--- src/rtl/debounce_bank_if.sv ---
// Switch bank bundle: raw switch inputs toward the debouncer, debounced level and edge/long-press ticks back.
interface debounce_bank_if #(
    parameter int CH = 4
);
    logic [CH-1:0] sw;
    logic [CH-1:0] db_level;
    logic [CH-1:0] rise_tick;
    logic [CH-1:0] fall_tick;
    logic [CH-1:0] long_tick;

    modport master (
        output sw,
        input  db_level, rise_tick, fall_tick, long_tick
    );

    modport slave (
        input  sw,
        output db_level, rise_tick, fall_tick, long_tick
    );
endinterface

--- src/rtl/debounce_bank.sv ---
// Bank of independent switch debouncers: 2-flop synchronizer, 4-state qualify FSM, edge ticks.
// Optional long-press detector enabled by defining DEBOUNCE_BANK_LONG_PRESS_EN.
module debounce_bank #(
    parameter int CH        = 4,
    parameter int DB_CYCLES = 1000000,
    parameter int LP_CYCLES = 50000000
) (
    input  logic            clk,
    input  logic            reset,
    debounce_bank_if.slave  db_if
);
    typedef enum logic [1:0] {ZERO = 2'd0, WAIT1 = 2'd1, ONE = 2'd2, WAIT0 = 2'd3} state_t;

    localparam int              CW      = $clog2(DB_CYCLES + 1);
    localparam logic [CW-1:0]   DB_LOAD = CW'(DB_CYCLES - 1);

    if (CH < 1 || CH > 32) begin : g_bad_ch
        $error("debounce_bank: CH out of range 1..32");
    end
    if (DB_CYCLES < 1) begin : g_bad_db
        $error("debounce_bank: DB_CYCLES must be at least 1");
    end
    if (LP_CYCLES < 1) begin : g_bad_lp
        $error("debounce_bank: LP_CYCLES must be at least 1");
    end

`ifdef DEBOUNCE_BANK_LONG_PRESS_EN
    localparam int              LW     = $clog2(LP_CYCLES + 1);
    localparam logic [LW-1:0]   LP_MAX = LW'(LP_CYCLES);
`endif

    logic [CH-1:0] sync1_q;
    logic [CH-1:0] sync2_q;
    logic [CH-1:0] db_level_s;
    logic [CH-1:0] rise_s;
    logic [CH-1:0] fall_s;
    logic [CH-1:0] long_s;

    // Two-stage synchronizer for the raw asynchronous switch inputs
    always_ff @(posedge clk or posedge reset) begin
        if (reset) begin
            sync1_q <= '0;
            sync2_q <= '0;
        end else begin
            sync1_q <= db_if.sw;
            sync2_q <= sync1_q;
        end
    end

    for (genvar g = 0; g < CH; g++) begin : g_ch
        state_t          state_q;
        logic [CW-1:0]   cnt_q;
        logic            db_q;
        logic            rise_q;
        logic            fall_q;

        // Per-channel qualify FSM; level and ticks are updated on the qualifying edge itself
        always_ff @(posedge clk or posedge reset) begin
            if (reset) begin
                state_q <= ZERO;
                cnt_q   <= '0;
                db_q    <= 1'b0;
                rise_q  <= 1'b0;
                fall_q  <= 1'b0;
            end else begin
                rise_q <= 1'b0;
                fall_q <= 1'b0;
                case (state_q)
                    ZERO: begin
                        if (sync2_q[g]) begin
                            state_q <= WAIT1;
                            cnt_q   <= DB_LOAD;
                        end
                    end
                    WAIT1: begin
                        if (!sync2_q[g]) begin
                            state_q <= ZERO;
                        end else if (cnt_q == '0) begin
                            state_q <= ONE;
                            db_q    <= 1'b1;
                            rise_q  <= 1'b1;
                        end else begin
                            cnt_q <= cnt_q - CW'(1);
                        end
                    end
                    ONE: begin
                        if (!sync2_q[g]) begin
                            state_q <= WAIT0;
                            cnt_q   <= DB_LOAD;
                        end
                    end
                    WAIT0: begin
                        if (sync2_q[g]) begin
                            state_q <= ONE;
                        end else if (cnt_q == '0) begin
                            state_q <= ZERO;
                            db_q    <= 1'b0;
                            fall_q  <= 1'b1;
                        end else begin
                            cnt_q <= cnt_q - CW'(1);
                        end
                    end
                    default: begin
                        state_q <= ZERO;
                        cnt_q   <= '0;
                        db_q    <= 1'b0;
                    end
                endcase
            end
        end

        assign db_level_s[g] = db_q;
        assign rise_s[g]     = rise_q;
        assign fall_s[g]     = fall_q;

`ifdef DEBOUNCE_BANK_LONG_PRESS_EN
        logic [LW-1:0] lp_q;
        logic          long_q;

        // Saturating press-duration counter; the tick fires only on the step into saturation
        always_ff @(posedge clk or posedge reset) begin
            if (reset) begin
                lp_q   <= '0;
                long_q <= 1'b0;
            end else begin
                long_q <= 1'b0;
                if (state_q == ONE || state_q == WAIT0) begin
                    if (lp_q != LP_MAX) begin
                        lp_q   <= lp_q + LW'(1);
                        long_q <= (lp_q == LP_MAX - LW'(1));
                    end
                end else begin
                    lp_q <= '0;
                end
            end
        end

        assign long_s[g] = long_q;
`else
        assign long_s[g] = 1'b0;
`endif
    end

    assign db_if.db_level  = db_level_s;
    assign db_if.rise_tick = rise_s;
    assign db_if.fall_tick = fall_s;
    assign db_if.long_tick = long_s;
endmodule

--- src/flat_wrapper.sv ---
// flat-port wrapper written by rule: the top's interface ports become plain ports
module debounce_bank_flat 
#(
    parameter int CH        = 4,
    parameter int DB_CYCLES = 1000000,
    parameter int LP_CYCLES = 50000000
)
  (clk, reset, db_if_sw, db_if_db_level, db_if_rise_tick, db_if_fall_tick, db_if_long_tick);
  debounce_bank_if #(.CH(CH)) db_if_i ();
  input  logic clk;
  input  logic reset;
  input wire logic [$bits(db_if_i.sw)-1:0] db_if_sw;
  output wire logic [$bits(db_if_i.db_level)-1:0] db_if_db_level;
  output wire logic [$bits(db_if_i.rise_tick)-1:0] db_if_rise_tick;
  output wire logic [$bits(db_if_i.fall_tick)-1:0] db_if_fall_tick;
  output wire logic [$bits(db_if_i.long_tick)-1:0] db_if_long_tick;
  assign db_if_i.sw = db_if_sw;
  assign db_if_db_level = db_if_i.db_level;
  assign db_if_rise_tick = db_if_i.rise_tick;
  assign db_if_fall_tick = db_if_i.fall_tick;
  assign db_if_long_tick = db_if_i.long_tick;
  debounce_bank #(.CH(CH), .DB_CYCLES(DB_CYCLES), .LP_CYCLES(LP_CYCLES)) u_core (.clk(clk), .reset(reset), .db_if(db_if_i));
endmodule
--- config.mk ---
export PLATFORM = asap7
export DESIGN_NAME = debounce_bank_flat
export DESIGN_NICKNAME = d
export VERILOG_FILES = /design/src/rtl/debounce_bank_if.sv /design/src/rtl/debounce_bank.sv /design/src/flat_wrapper.sv
export SDC_FILE = /design/constraint.sdc
export NUM_CORES = 1
export LEC_CHECK = 0
export BUFFER_PORTS_ARGS = -buffer_cell BUFx4_ASAP7_75t_R
export CORE_MARGIN = 0.75
export CORE_UTILIZATION = 60
export CORNER = BC
export CTS_CLUSTER_DIAMETER = 15
export DETAILED_ROUTE_END_ITERATION = 8
export GPL_TIMING_DRIVEN = 0
export PLACE_DENSITY_LB_ADDON = 0.15
export SLEW_MARGIN = 10
export SYNTH_ARGS = -nofsm -noshare
export SYNTH_HDL_FRONTEND = slang
export SYNTH_SLANG_ARGS = --single-unit
--- constraint.sdc ---
# times in ps, capacitances in fF
create_clock -name clk -period 290 [get_ports clk]
set_input_delay 29 -clock clk [delete_from_list [all_inputs] [get_ports clk]]
set_output_delay 29 -clock clk [all_outputs]
set_load 10 [all_outputs]
==> run metrics <==
Max Cap Viol 0; Setup Crit Path Kind reg2reg; clock latency on the worst-skew pair 51 ps; top cells by count, synth 108 x DFFASRHQNx1, 81 x INVx1, 45 x AND3x1; clock-pin slew on the worst setup and hold paths 23 ps; reg-to-reg startpoint u_core.g_ch[1].cnt_q[1]; xor/xnor share of the synthesized area 0.0269; Synth area leader DFFASRHQNx1; hold path cells 3; Hold Fails Final Rpt 0; HPWL Detailed 1.08 mm; num ports 22; P&R area growth vs syn 14.0%; final hold slack 3.83 ps; GP Congestion 0.512; syn avg cell area 0.146 um^2; die width 13.7 um; GR Util All Layers 0.102; core area 148 um^2; status completed; share of the synthesized area in the top cell type 0.458; Avg WL per Cell 1.77 um; Num CTS Buffers 9; IO Port Bufs 17; post-CTS sizing 0; WP data required 327 ps; Initial Util 0.603; Compound-Gate Fraction of Synth Area 0.215; Pleak 53.2 nW; root buffer cell BUFx4; crit path DAT 279 ps; #FFs+latches synth 108; Seq/Total Area, Yosys 0.458; Register-to-Register Path Depth 6; Fin Setup TNS 0 ps; Vias 6,149; die height 13.7 um; Fin Clk Skew 4.05 ps; reg2reg end u_core.g_ch[1].cnt_q[5]; HP Class in2reg; DIE AREA 188 um^2; DR WL M4 107 um; vias in the first global route 5,767; share of layout cells above drive strength 1 0.258; Reg2Reg Setup Slack 49 ps; largest net degree at the start of global routing 49; Clock Path Buffers 2; adder-cell share of the synthesized area 0; FMAX 4.15 GHz; ys flop type DFFASRHQNx1; hold path start db_if_sw[2]; Rows 45; Max VDD drop 0.00429 V; M3 wire len 810 um; asr flop ratio synth 1.00; RSZ-0062 raised after global routing false; Worst Hold Path EP u_core.sync1_q[2]; nets 767; worst-margin pin slew 97.1 ps; DRT Wirelength 1.51 mm; crit start category flop; Final Cycle Share 0.832; cell count after synthesis 611; synthesized area 89.5 um^2; CTS tree built; antenna viol nets, final 0; final-report max-slew violation count 0; global route overflow 0; CP Capture Type flop; most frequent cell after synthesis DFFASRHQNx1; DRC errors left 0; first-pass GRT wire length 2.60 mm; pwr/cell area 9550 nW/um^2; Yosys cell types 45; DR vias/cell 7.18; DRT iter0 DRCs 150; Slew HR 0.697; # H-tree levels 3; placed cells 830; Layout Cells excl Fill 856; largest family of logic cells by synthesized area simple AND/OR/NAND/NOR gates; final setup fails 0; total power 974 uW; iteration count of the initial detailed-routing pass 2; simple-gate share of the synthesized area 0.222; Num Clock Sinks 108; synth top area cells DFFASRHQNx1 46%, AND3x1 4.4%, OA21x2 4.2%; crit-path max FO 10; crit path time final 241 ps; post-route cell area 102 um^2; DRT M2 WL 575 um; Synth Warn # 1; dpl cell area 99.3 um^2; ANT cells 0
worst max-delay path: stages, from the launching register on:
cell and delay, ps:
DFFASRHQNx1 60, AND5x2 38, AND3x1 25, BUFx6f 17, AOI211x1 48, AND3x1 29
NOR2x1 9
report_power, final:
part           switching (mW)  total, mW  internal (mW)
Sequential             0.0348      0.474          0.439
Combinational          0.0907      0.158         0.0676
Clock                   0.182      0.342          0.160
how the worst max path moves through the flow:
stage                                        from                        end  slack, ps
after global placement                      reset  u_core.g_ch[3].state_q[0]         -7
after CTS                 u_core.g_ch[1].cnt_q[1]    u_core.g_ch[1].cnt_q[5]         51
final                     u_core.g_ch[1].cnt_q[1]    u_core.g_ch[1].cnt_q[5]         49
after floorplan                             reset    u_core.g_ch[0].cnt_q[0]         62
after detailed placement  u_core.g_ch[1].cnt_q[1]    u_core.g_ch[1].cnt_q[5]         54
after global routing      u_core.g_ch[1].cnt_q[1]    u_core.g_ch[1].cnt_q[5]         44
cell usage in the layout (no fill, tap or decap), drive strengths merged, types with 5 or more instances in the layout:
master | Yosys | layout
INV | 84 | 86
TIEHI | 1 | 108
OR3 | 19 | 19
AND3 | 46 | 46
XNOR2 | 8 | 8
NAND2 | 34 | 34
AO21 | 41 | 41
BUF | 36 | 79
AOI22 | 10 | 10
OA21 | 37 | 37
AOI21 | 23 | 23
DFFASRHQN | 108 | 108
AO22 | 6 | 6
XOR2 | 7 | 7
OA211 | 13 | 13
OR2 | 8 | 8
OR4 | 5 | 5
NAND3 | 5 | 5
OAI22 | 6 | 6
AOI211 | 8 | 8
AO32 | 6 | 6
OAI21 | 10 | 10
NOR2 | 7 | 7
AND5 | 17 | 17
AND4 | 33 | 33
AND2 | 22 | 22
cell type report:
| type | instances | area [um^2] |
|---|---|---|
| fill | 765 | 46.3 |
| multi-input combinational | 381 | 41.5 |
| sequential | 108 | 40.9 |
| tie | 112 | 4.90 |
| inverter | 84 | 3.83 |
| timing repair buffer | 29 | 3.11 |
| buffer | 36 | 3.09 |
| tap | 90 | 2.62 |
| clock buffer | 14 | 1.81 |
| clock inverter | 2 | 0.160 |
registers in the layout, summed over array words and instances (netlist names):
| signal | cells |
|---|---|
| u_core.g_ch.fall_q | 4 |
| u_core.sync1_q | 4 |
| u_core.sync2_q | 4 |
| u_core.g_ch.rise_q | 4 |
| u_core.g_ch.cnt_q | 80 |
| u_core.g_ch.state_q | 8 |
| u_core.g_ch.db_q | 4 |
per-stage QoR:
| step | util | setup WS, ps |
|---|---|---|
| after floorplan | - | 61.9 |
| after global placement | 0.665 | -7.08 |
| after detailed placement | 0.670 | 54.3 |
| after CTS | 0.688 | 50.7 |
| after global routing | 0.688 | 43.7 |
| final | 0.688 | 48.8 |
per-layer routing:
metal,track usage,share of wire,vias to the layer above
M6,0,0,0
M5,0.0243,0.014,0
M3,0.222,0.54,297
M2,0.229,0.38,3492
M4,0.0190,0.071,23
M1,-,-,2337
M7,0,0,-
cells by family (layout without fill, tap and decap cells):
family	Yosys count	in the layout
simple gates	200	200
xor+xnor	15	15
buf+inv	120	165
flops	108	108
compound gates	166	166
other cells	2	112
repair_timing:
action | in CTS | in global routing
setup buffers | 0 | 0
hold endpoints to repair | 18 | 0
hold buffers | 10 | 0
Note: power is estimated with default switching activity, not from simulation.
